[src/rtl/dance_pkg.sv]
// Shared types for the dance choreography controller: step word layout,
// FSM states and the signed position/delta adder.
package dance_pkg;

    localparam int CTRL_W = 5;

    typedef struct packed {
        logic [7:0]        dur;
        logic signed [3:0] dx;
        logic signed [3:0] dy;
        logic [1:0]        colour;
        logic [1:0]        sid;
    } step_t;

    typedef enum logic [1:0] {
        IDLE = 2'd0,
        LOAD = 2'd1,
        RUN  = 2'd2
    } state_e;

    function automatic logic signed [11:0] step_sum(
        input logic [10:0]        p,
        input logic signed [3:0]  d
    );
        return $signed({1'b0, p}) + $signed({{8{d[3]}}, d});
    endfunction

endpackage

[src/rtl/choreo_ram.sv]
// Step table: register file with synchronous write and registered read.
module choreo_ram
    import dance_pkg::*;
#(
    parameter int AW = 4
) (
    input  logic          clk,
    input  logic          we,
    input  logic [AW-1:0] waddr,
    input  step_t         wdata,
    input  logic [AW-1:0] raddr,
    output step_t         rdata
);

    step_t mem [2**AW];

    always_ff @(posedge clk) begin
        if (we) begin
            mem[waddr] <= wdata;
        end
        rdata <= mem[raddr];
    end

endmodule

[src/rtl/dance_choreo.sv]
// Choreography controller driving sprite x0/y0/ctrl from a step table.
// Optional DANCE_BOUNCE_EN: a clamped axis reverses its delta for the step.
module dance_choreo
    import dance_pkg::*;
#(
    parameter int STEPS_W = 4,
    parameter int X_MAX   = 608,
    parameter int Y_MAX   = 448,
    parameter int X_INIT  = 304,
    parameter int Y_INIT  = 224
) (
    input  logic               clk,
    input  logic               reset,
    input  logic [10:0]        x,
    input  logic [10:0]        y,
    input  logic               wr_en,
    input  logic [STEPS_W-1:0] wr_addr,
    input  logic [19:0]        wr_data,
    input  logic               start,
    input  logic               stop,
    input  logic [STEPS_W-1:0] last_step,
    input  logic               loop,
    output logic [10:0]        x0,
    output logic [10:0]        y0,
    output logic [CTRL_W-1:0]  ctrl,
    output logic               busy,
    output logic [STEPS_W-1:0] step_idx,
    output logic               done
);

    localparam logic [STEPS_W-1:0] IDX_ONE = 1;

    state_e             state, st_d;
    logic [STEPS_W-1:0] idx_d;
    logic               done_d;
    logic [10:0]        x_q;
    logic               tick;
    logic               run_tick;
    logic [7:0]         cnt;
    logic signed [3:0]  dx_q, dy_q;
    step_t              rd_q;
    logic signed [11:0] sx, sy;
    logic [10:0]        nx, ny;

    // Read address follows the next step index so data is ready in LOAD.
    choreo_ram #(.AW(STEPS_W)) u_ram (
        .clk   (clk),
        .we    (wr_en),
        .waddr (wr_addr),
        .wdata (step_t'(wr_data)),
        .raddr (idx_d),
        .rdata (rd_q)
    );

    assign tick     = (x_q == 11'd0) && (x == 11'd1) && (y == 11'd0);
    assign run_tick = (state == RUN) && tick && !stop && !start;
    assign busy     = (state != IDLE);

    always_comb begin
        st_d   = state;
        idx_d  = step_idx;
        done_d = 1'b0;
        if (stop) begin
            st_d = IDLE;
        end else if (start) begin
            st_d  = LOAD;
            idx_d = '0;
        end else begin
            unique case (state)
                IDLE: st_d = IDLE;
                LOAD: st_d = RUN;
                RUN: begin
                    if (tick && cnt == 8'd1) begin
                        if (step_idx != last_step) begin
                            idx_d = step_idx + IDX_ONE;
                            st_d  = LOAD;
                        end else if (loop) begin
                            idx_d = '0;
                            st_d  = LOAD;
                        end else begin
                            st_d   = IDLE;
                            done_d = 1'b1;
                        end
                    end
                end
                default: st_d = IDLE;
            endcase
        end
    end

    assign sx = step_sum(x0, dx_q);
    assign sy = step_sum(y0, dy_q);

    always_comb begin
        nx = sx[10:0];
        if (sx < 0) begin
            nx = '0;
        end else if (sx > $signed(12'(X_MAX))) begin
            nx = 11'(X_MAX);
        end
        ny = sy[10:0];
        if (sy < 0) begin
            ny = '0;
        end else if (sy > $signed(12'(Y_MAX))) begin
            ny = 11'(Y_MAX);
        end
    end

`ifdef DANCE_BOUNCE_EN
    logic x_hit, y_hit;
    assign x_hit = (sx < 0) || (sx > $signed(12'(X_MAX)));
    assign y_hit = (sy < 0) || (sy > $signed(12'(Y_MAX)));
`endif

    always_ff @(posedge clk or posedge reset) begin
        if (reset) begin
            state    <= IDLE;
            step_idx <= '0;
            done     <= 1'b0;
            x_q      <= '1;
            x0       <= 11'(X_INIT);
            y0       <= 11'(Y_INIT);
            ctrl     <= '0;
            cnt      <= '0;
            dx_q     <= '0;
            dy_q     <= '0;
        end else begin
            state    <= st_d;
            step_idx <= idx_d;
            done     <= done_d;
            x_q      <= x;
            if (state == LOAD && !stop && !start) begin
                dx_q <= rd_q.dx;
                dy_q <= rd_q.dy;
                cnt  <= (rd_q.dur == 8'd0) ? 8'd1 : rd_q.dur;
                ctrl <= {rd_q.colour, 1'b0, rd_q.sid};
            end
            if (run_tick) begin
                x0  <= nx;
                y0  <= ny;
                cnt <= cnt - 8'd1;
`ifdef DANCE_BOUNCE_EN
                if (x_hit) dx_q <= -dx_q;
                if (y_hit) dy_q <= -dy_q;
`endif
            end
        end
    end

endmodule

[config.mk]
export PLATFORM = ihp-sg13g2
export DESIGN_NAME = dance_choreo
export DESIGN_NICKNAME = d
export VERILOG_FILES = /design/src/rtl/dance_pkg.sv /design/src/rtl/choreo_ram.sv /design/src/rtl/dance_choreo.sv
export SDC_FILE = /design/constraint.sdc
export NUM_CORES = 1
export LEC_CHECK = 0
export BUFFER_PORTS_ARGS = -buffer_cell sg13g2_buf_2
export CAP_MARGIN = 0
export CELL_PAD_IN_SITES_DETAIL_PLACEMENT = 0
export CELL_PAD_IN_SITES_GLOBAL_PLACEMENT = 1
export CORE_ASPECT_RATIO = 0.7
export CORE_MARGIN = 24
export CORE_UTILIZATION = 35
export DETAILED_ROUTE_END_ITERATION = 10
export PLACE_DENSITY = 0.67
export SETUP_SLACK_MARGIN = 0.2
export SYNTH_ARGS = -nofsm -noshare
export SYNTH_HDL_FRONTEND = slang
export SYNTH_SLANG_ARGS = --single-unit
[constraint.sdc]
create_clock -name clk -period 2.7 [get_ports clk]
set_clock_uncertainty 0.2 [all_clocks]
set_input_delay 0.675 -clock clk [delete_from_list [all_inputs] [get_ports clk]]
set_output_delay 0.675 -clock clk [all_outputs]
set_load 0.01 [all_outputs]
== Yosys cells after proc, flatten, opt, wreduce, memory -nomap -nowiden ==
Memories as Yosys holds them, arrays and structs flattened. A register that Yosys moved wholly into a read port is not among the register bits.
Index checks and enable logic that the tools add are counted.

* Register bits: 60
* RAM bits: 320
* Input bits: 56
* Output and inout port bits: 33
* Logic and storage cells: 67
* Memories: 1

* $add $sub $neg: 4
* $lt $le $gt $ge: 4
* Equality and inequality tests: 6
* Mux-type cells: 27
* Reduce and logical (&&, ||, !) cells: 15

{| class="wikitable"
|+ Memory list
! memory !! words !! bits a word !! read ports !! clocked after memory_dff !! wr ports !! RTL line !! text
|-
| u_ram.mem || 16 || 20 || 1 || 1 || 1 || choreo_ram.sv:15 || <nowiki>step_t mem [2**AW];</nowiki>
|}

{| class="wikitable"
|+ Operator list
! cell !! count
|-
| 2-to-1 mux 11 bit || 4
|-
| adder 12 x 4 -> 12 bit || 2
|-
| less-than comparator 12 x 1 -> 1 bit, second input constant || 2
|-
| 2-to-1 mux 4 bit || 6
|-
| 2-to-1 mux 8 bit || 3
|-
| zero test 11 bit || 2
|-
| > comparator 12 x 10 -> 1 bit, second input constant || 1
|-
| > comparator 12 x 11 -> 1 bit, second input constant || 1
|-
| == test 11 x 1 -> 1 bit, second input constant || 1
|-
| 2-to-1 mux 1 bit || 10
|-
| == test 8 x 1 -> 1 bit, second input constant || 1
|-
| logical AND 1 bit || 8
|-
| zero test 8 bit || 1
|-
| subtractor 8 x 1 -> 8 bit, second input constant || 1
|-
| 2-to-1 mux 2 bit || 3
|-
| adder 4 x 1 -> 4 bit, second input constant || 1
|-
| != test 4 x 3 -> 1 bit, second input constant || 1
|-
| != test 4 bit || 1
|-
| one-hot mux 2 bit (2 select lines) || 1
|-
| nonzero test 2 bit || 2
|-
| == test 2 x 1 -> 1 bit, second input constant || 1
|-
| == test 2 bit, second input constant || 1
|-
| zero test 1 bit || 2
|}

== Depth between registers and ports, before layout ==
Gate-level depths: netlist (run 1).

* Depth in word-level cells: 8
* Depth in mapped cells: 16

== By module ==
A second synthesis (run 1) with hierarchy kept.

* Cell total of the unflattened synthesis: 1400
* Area total of the unflattened synthesis: 34411.8 um^2

{| class="wikitable"
|+ Modules (own cells, without submodules)
! module !! instances !! cells an instance !! area an instance (um^2) !! seq. area each (um^2)
|-
| choreo_ram || 1 || 929 || 27673.5 || 16656.2
|-
| dance_choreo || 1 || 471 || 6738.2 || 2792.4
|}

== Least setup slack after synthesis (run 1) ==
No wires, ideal clock.

* Kind: input to register
* Start: in x[9]
* End: reg, netlist name u_ram.rdata[10]
* Arrival time: 2335 ps
* Slack: 41 ps
* Cell stages on the path: 15
* Buffers on the path: 5
* Cell sequence: nor4_2 nand4_1 nor4_2 nand3_1 buf_4 or4_1 buf_2 and2_1 buf_8 inv_4 buf_16 buf_16 mux4_1 and2_1 or4_1

* Cells in the longest elaborated chain, start to end: 8

{| class="wikitable"
|+ Ends and longest elaborated chain
! what !! RTL line !! text
|-
| start, declared || dance_choreo.sv:14 || <nowiki>input logic [10:0] x,</nowiki>
|-
| == test 11 x 1 -> 1 bit || dance_choreo.sv:55 || <nowiki>assign tick = (x_q == 11'd0) && (x == 11'd1) && (y == 11'd0);</nowiki>
|-
| logical AND 1 bit (2 in a row) || dance_choreo.sv:55 ||
|-
| logical AND 1 bit || dance_choreo.sv:73 || <nowiki>if (tick && cnt == 8'd1) begin</nowiki>
|-
| 2-to-1 mux 4 bit || dance_choreo.sv:73 ||
|-
| 2-to-1 mux 4 bit || dance_choreo.sv:69 || <nowiki>unique case (state)</nowiki>
|-
| 2-to-1 mux 4 bit || dance_choreo.sv:65 || <nowiki>end else if (start) begin</nowiki>
|-
| 2-to-1 mux 4 bit || dance_choreo.sv:63 || <nowiki>if (stop) begin</nowiki>
|}

Every way passes these cells.
A chain may end at the register's enable or synchronous reset.

== Final worst setup path (run 1) ==
* Start: in x[10]
* End: reg, netlist name u_ram.rdata[2]

* Cells in the longest elaborated chain, start to end: 8

{| class="wikitable"
|+ Ends and longest elaborated chain
! what !! RTL line
|-
| == test 11 x 1 -> 1 bit || dance_choreo.sv:55
|-
| logical AND 1 bit (2 in a row) || dance_choreo.sv:55
|-
| logical AND 1 bit || dance_choreo.sv:73
|-
| 2-to-1 mux 4 bit || dance_choreo.sv:73
|-
| 2-to-1 mux 4 bit || dance_choreo.sv:69
|-
| 2-to-1 mux 4 bit || dance_choreo.sv:65
|-
| 2-to-1 mux 4 bit || dance_choreo.sv:63
|}

Every way passes these cells.

==> impl_results.md, run 1 <==
* Max-cap violations at 0
* Highest ir drop seen on vdd at 0.00633 V
* Overall track demand over capacity in global routing at between 7 and 8%
* Gate count of the mapped netlist at 1690
* Post-DP HPWL at approximately 57 mm
* Instance count after placement with tap cells included at between 2000 and 2500
* CTS hold repair buffers at 0
* Synthesized area divided by synthesized cell count at 21.1 um2
* Pwr dens at 384 nW/um2
* Net count reported at finish at 2343
* Critical Path AT at ~2.6 ns
* Largest net degree at the start of global routing at 9
* Register-to-register path setup slack at ~0.36 ns
* Iteration-0 DRC Markers at about 530
* Dpl cell area at 40100 um2
* Worst-case headroom to the max-slew limit at 73.0%
* Path type of the worst min-delay path: flip-flop to flip-flop
* DRC errors left at 0
* Ys Warns at 1
* Transition time of the tightest slew-check pin at 0.677 ns
* Final std cell area, no fill at 44100 um2
* Flop and latch count out of synthesis at 397
* Height of the die at 315 um
* Average wire per standard cell at 32.4 um
* Drt first pass iters at 4
* Maximum clock frequency at 384 MHz
* Post-route fraction of the period consumed by the critical path at 96.5%
* Via count of the first global-routing pass at 15000
* CP Class: primary input to flip-flop
* Maximum root-to-sink buffer count at 3
* Starting density of the core at between 30% and 40%
* Number of buffers created by CTS at 59
* Post-synth cell types at 42
* Core Rows at 70
* Input/output buffers at 84
* Clock Latency Late Sink at 0.29 ns
* Number of antenna-violating nets in the routed design at 0
* Commonest cells after routing, fill and taps aside: dfrbpq_1, mux2_1, tiehi
* Growth of design area from synthesis to finish at 23.6%
* Number of antenna cells inserted at 0
* Last weighted congestion value of the routability-driven placer at 0.500
* Number of I/O pins at 89
* Tap Cells at 0
* Leakage power summed over all cells at 3880 nW
* Area enclosed by the die boundary at 135000 um2
* Result of the run: finished clean
* Global-route wire length before repair at between 100 and 150 mm
* Total routed wirelength at 74.2 mm
* Cell chosen for the clock root: buf_16
* H-tree depth at 3
* Prevailing post-synth register cell: dfrbpq_1
* Sequential share of the synthesized area at 54.5%
* Most frequent standard cell in the layout excluding fill and tap cells: dfrbpq_1
* Final critical-path required period at 2.60 ns
* Num Clock Sinks at 397
* Width of the chip at ~430 um
* Summed instance area of the synthesized netlist at 35700 um2
* Count of pins over their slew limit at 0
* Initial antenna violation count at 0
* Share of post-route cells with drive strength above 1 at roughly 15%
* Remaining Overflow, GRT at 0
* Startpoint type of the worst setup path: primary input
* CTS tree: built
* Required time reported for the critical path endpoint at 2.66 ns
* Setup repair after global routing missed its margin: yes
* Final std cells w/o fill at 2292
* Area of the core region at 101000 um2
* Pins over their fanout limit at 0
* Power, Total at 16.9 mW
* Via count at 13600
* Clock transition time at the flip-flop clock pins of the worst setup and hold paths at about 0.03 ns
* Detail-routed via count per cell at 5.95
* Final setup violating endpoints at 0
* Final-report hold violation count at 0
* CP endpoint kind: flip-flop
* Largest driver fanout on the critical path at 8
Yosys cell counts (10+ instances only):
library cell	number	share of area (%)
dfrbpq_1	397	55
mux2_1	354	18
buf_1	132	2.7
a21oi_1	114	2.9
nand2_1	112	2.3
nor2_1	70	1.4
a221oi_1	64	2.6
inv_1	38	0.58
nor2b_1	37	0.94
o21ai_1	37	0.94
and2_1	34	0.86
buf_2	32	0.81
nor4_1	30	0.92
nor3_1	26	0.66
mux4_1	23	2.5
or4_1	23	0.94
nand3_1	21	0.53
buf_4	18	0.73
buf_8	15	0.99
nand4_1	14	0.43
a22oi_1	12	0.37
nand2b_1	12	0.31
xnor2_1	11	0.45
a21o_1	10	0.36
flip-flops by register name, indices dropped and copies added (netlist names):
name / cells
cnt: 8
x0: 10
step_idx: 4
u_ram.rdata: 20
dx_q: 4
done: 1
u_ram.mem: 320
y0: 9
x_q: 11
state: 2
ctrl: 4
dy_q: 4
through the flow:
stage / setup TNS, ns / hold WS, ns / setup WS (ns) / util (%)
6_report: 0 / 0.103 / 0.0956 / 43.7
5_1_grt: 0 / 0.108 / 0.0335 / 43.7
4_1_cts: 0 / 0.0983 / 0.172 / 43.1
3_5_place_dp: -4.52 / 0.0967 / -0.372 / 39.7
3_3_place_gp: -4.22 / 0.0977 / -0.270 / 39.7
2_1_floorplan: 0 / 0.0760 / 0.155 / -
worst paths after layout:
check / startpoint / end / depth (start not counted)
worst max-delay path: x[10] / u_ram.rdata[2]$_DFF_P_ / 16
worst min-delay path: u_ram.rdata[2]$_DFF_P_ / ctrl[3]$_DFFE_PP0P_ / 1
worst max register to register: cnt[5]$_DFFE_PP0P_ / u_ram.rdata[2]$_DFF_P_ / 15
worst min register to register: u_ram.rdata[2]$_DFF_P_ / ctrl[3]$_DFFE_PP0P_ / 1
max in group asynchronous: reset / ctrl[0]$_DFFE_PP0P_ / 4
min in group asynchronous: reset / x_q[9]$_DFF_PP1_ / 2
per-layer routing:
metal | vias to the layer above | track usage (%) | wire (um)
Metal5 | - | 0 | 10
Metal4 | 2 | 0.0405 | 873
Metal3 | 147 | 13.3 | 38100
Metal2 | 6313 | 14.8 | 35100
Metal1 | 7177 | - | -
kinds of logic after synthesis:
family | Yosys count | share of synthesized area (%)
flip-flops | 397 | 54.5
multiplexers | 377 | 20.5
XOR/XNOR | 18 | 0.733
AO/OA/AOI/OAI | 237 | 7.17
buffers and inverters | 241 | 6.29
AND/OR/NAND/NOR | 418 | 10.8
other | 2 | 0.0407
final cells by class:
class | instances | area, um2
clock buffers | 66 | 2970
fillers | 5785 | 56800
inverters | 41 | 267
multi-input cells | 1050 | 14100
flip-flops and latches | 397 | 19400
tie cells | 344 | 2500
repair buffers | 394 | 4750
power breakdown:
group	internal (mW)	total [mW]	switching [mW]
Clock	3.52	5.34	1.81
Combinational	0.917	1.53	0.615
Sequential	9.57	10.1	0.498
Total	14.0	16.9	2.93
worst max-delay path: stages:
cell and delay (ns):
buf_16 0.06, nor4_2 0.14, nand4_1 0.16, nor4_2 0.24
buf_1 0.13, nand3_1 0.09, o21ai_1 0.13, buf_2 0.11
and2_1 0.10, buf_8 0.10, inv_16 0.05, buf_16 0.08
buf_16 0.07, mux4_1 0.11, and2_1 0.08, or4_1 0.23
what timing repair did:
| action | CTS | global route |
|---|---|---|
| pin swaps | 19 | 34 |
| resized for setup | 33 | 65 |
| endpoints found under the setup margin | 20 | 40 |
| setup buffers | 18 | 13 |
Power figures use the tool's default switching activity.
==> run 2: changes to the inputs <==
--- a/config.mk
+++ b/config.mk
@@ -11,9 +11,9 @@
 export CELL_PAD_IN_SITES_GLOBAL_PLACEMENT = 1
 export CORE_ASPECT_RATIO = 0.7
 export CORE_MARGIN = 24
-export CORE_UTILIZATION = 35
+export CORE_UTILIZATION = 46
 export DETAILED_ROUTE_END_ITERATION = 10
-export PLACE_DENSITY = 0.67
+export PLACE_DENSITY = 0.83
 export SETUP_SLACK_MARGIN = 0.2
 export SYNTH_ARGS = -nofsm -noshare
 export SYNTH_HDL_FRONTEND = slang
==> run 2 against run 1 <==
Hold slack improved by 0.0095 ns. Final area decreased by 1.3%. Non-clock buffer count decreased by 12. Flip-flop and latch count unchanged. Combinational power about the same. Count of clock-buffer cells in the layout unchanged. Total power about the same. Worst setup slack improved by 0.016 ns. Critical path depth increased by 1. Via count increased by 2.9%. Critical path type unchanged. Largest cell class unchanged. Largest power group unchanged.
==> impl_results.md, run 2 (synthesized netlist as in run 1, its figures left out) <==
* Buffer and inverter count on the worst path at 8
* Num Clock Sinks at about 400
* Drt first pass iters at 5
* Post-DP HPWL at 55.8 mm
* Largest registers: u_ram.mem (320), u_ram.rdata (20), x_q (11)
* Startpoint of the most critical register-to-register path: cnt[5]$_DFFE_PP0P_
* Final std cells w/o fill at 2280
* Last weighted congestion value of the routability-driven placer at 0.497
* Area of the core region at 75400 um2
* Via count at 14000
* Metal4 track demand over resource at less than 1%
* Cell internal power dissipation at 14.0 mW
* Largest driver fanout on the critical path at 7
* Fraction of the core area covered by cells at the end of the flow at 57.7%
* CP Class: primary input to flip-flop
* Cell depth of the worst min-delay path at 1
* Detail-routed via count per cell at 6.16
* Delay of the slowest cell on the worst path at approximately 0.22 ns
* Number of buffers created by CTS at 59
* Switching part of the total power at 17.4%
* Iteration-0 DRC Markers at slightly below 700
* Clock transition time at the flip-flop clock pins of the worst setup and hold paths at 0.02 ns
* Path type of the worst min-delay path: flip-flop to flip-flop
* Input/output buffers at 84
* Count of pins over their slew limit at 0
* Clock Latency Late Sink at 0.29 ns
* CP Depth at 17
* Worst Min Path Start: u_ram.mem[4][0]$_DFFE_PP_
* Setup repair after global routing missed its margin: yes
* Total routed wirelength at 74.4 mm
* Transition time of the tightest slew-check pin at 0.537 ns
* Part of the power in registers at 59.5%
* Depth of the worst register-to-register path at 11
* Net count reported at finish at ~2300
* Cell chosen for the clock root: buf_16
* CTS tree: built
* Maximum clock frequency at 386 MHz
* Number of antenna-violating nets in the routed design at 0
* Leakage power summed over all cells at 2320 nW
* Clock share of power at 31.3%
* Setup total negative slack at 0 ns
* CP max-delay cell: and4_1
* Overall track demand over capacity in global routing at a little under 9%
* Worst slack at placement at -0.369 ns
* Remaining Overflow, GRT at 0
* Least setup slack across all paths after layout at ~0.11 ns
* Critical Path AT at about 2.6 ns
* Instance count after placement with tap cells included at roughly 2200
* Crit path launch: y[1]
* Core Rows at 60
* DRC errors left at 0
* Part of the total power dissipated in combinational logic at approximately 9.2%
* Height of the die at around 280 um
* Final-report hold violation count at 0
* Register-to-register path setup slack at around 0.29 ns
* Maximum root-to-sink buffer count at 3
* Max FFs per register at 320
* Worst-case headroom to the max-slew limit at between 70 and 80%
* GRT Metal2 Usage at 19.3%
* Metal3 routing resource usage after global routing at between 10% and 20%
* Pwr dens at 389 nW/um2
* Tap Cells at 0
* Initial antenna violation count at 0
* Terminus of the critical flop-to-flop path: u_ram.rdata[16]$_DFF_P_
* CP endpoint kind: flip-flop
* Area enclosed by the die boundary at 107000 um2
* Highest ir drop seen on vdd at 0.00783 V
* Average wire per standard cell at ~33 um
* Total length of routed Metal3 wires at 36.4 mm
* Width of the chip at 381 um
* Final setup violating endpoints at 0
* Power, Total at about 17 mW
* Pins over their fanout limit at 0
* Via count of the first global-routing pass at 15000
* Critical Path, Cell by Cell: buf_2 > buf_1 > nor2_2 > nand4_1 > buf_4 > buf_1 > nor4_2 > and4_1 > nand2_2 > nand2_2 > inv_8 > buf_16 > buf_16 > buf_2 > a221oi_1 > nor4_1 > or4_1
* Global-route wire length before repair at 111 mm
* Starting density of the core at 47.3%
* Result of the run: finished clean
* Sw Pwr at 2.94 mW
* Max-cap violations at 0
* Final critical-path required period at 2.59 ns
* Crit path to: u_ram.rdata[12]$_DFF_P_
* Most frequent standard cell in the layout excluding fill and tap cells: dfrbpq_1
* Metal2 WL at 36.2 mm
* Commonest cells after routing, fill and taps aside: dfrbpq_1, mux2_1, tiehi
* Share of post-route cells with drive strength above 1 at 13.5%
* Growth of design area from synthesis to finish at 22.0%
* Largest net degree at the start of global routing at 9
* Number of antenna cells inserted at 0
* Number of I/O pins at roughly 90
* Required time reported for the critical path endpoint at around 2.7 ns
* Kind of cell with the highest combined delay on the critical path: simple AND/OR/NAND/NOR gates
* Register ranked first by flip-flop count: u_ram.mem
* Startpoint type of the worst setup path: primary input
* H-tree depth at 3
* Busiest grt layer: Metal2
* Routed length on Metal4 at 1.74 mm
* Post-route fraction of the period consumed by the critical path at 95.9%
## run 2: changes by cell type in the layout (fill, tap and decap cells not counted), moves of 2 or more
cell	before	now
buf_2	138	122
buf_1	167	179
buf_16	84	74
buf_4	25	30
a21oi_1	108	111
a21oi_2	6	3
buf_8	46	43
nor3_1	22	24
nor3_2	6	4
## run 2: worst min path at each step
stage                                 end  slack, ns
3_5_place_dp    u_ram.mem[4][3]$_DFFE_PP_       0.11
2_1_floorplan          cnt[0]$_DFFE_PP0P_       0.08
3_3_place_gp          ctrl[1]$_DFFE_PP0P_        0.1
6_report        u_ram.mem[4][0]$_DFFE_PP_       0.11
5_1_grt         u_ram.mem[4][7]$_DFFE_PP_       0.12
4_1_cts        u_ram.mem[4][14]$_DFFE_PP_       0.12
## run 2: power by group through the flow
| stage | Clock, mW | Combinational (mW) | Sequential (mW) |
|---|---|---|---|
| floorplan | 0 | 1.30 | 9.88 |
| global placement | 0 | 1.46 | 10.1 |
| detailed placement | 0 | 1.51 | 10.1 |
| CTS | 5.33 | 1.53 | 10.1 |
| global route | 5.54 | 1.72 | 10.2 |
| finish | 5.30 | 1.56 | 10.1 |
## run 2: repair_timing
| action | in CTS | in global routing |
|---|---|---|
| setup endpoints to repair | 20 | 36 |
| gates cloned | 0 | 0 |
| resized for setup | 16 | 64 |
| pin swaps | 12 | 29 |
| hold buffers | 0 | 0 |
| setup buffers | 9 | 21 |
## run 2: final cells by class
cell class	count	area, um2
sequential	397	19400
clock buffer	66	2970
tie	344	2500
fill	3744	31900
multi-input combinational	1050	14100
timing repair buffer	382	4240
inverter	41	250
## run 2: stage by stage
step | hold WS (ns) | area, um2
after floorplan | 0.0760 | 38200
after global placement | 0.0974 | 39700
after detailed placement | 0.108 | 39700
after CTS | 0.116 | 42900
after global routing | 0.123 | 43500
final | 0.113 | 43500
## run 2: layer usage
metal / vias to the layer above / share of wire, %
Metal3: 260 / 49
Metal2: 6613 / 49
Metal1: 7161 / -
Metal4: 0 / 2.3
Metal5: - / 0
## run 2: worst reg2reg max path, stage by stage, from the launching register on
cell and delay, ns:
dfrbpq_1 0.23, nor4_2 0.20, nand3_1 0.18, nor4_1 0.21
nand4_1 0.22, nand2_1 0.09, nand2_2 0.11, inv_8 0.10
buf_1 0.20, mux4_1 0.30, and2_1 0.09, or4_1 0.15
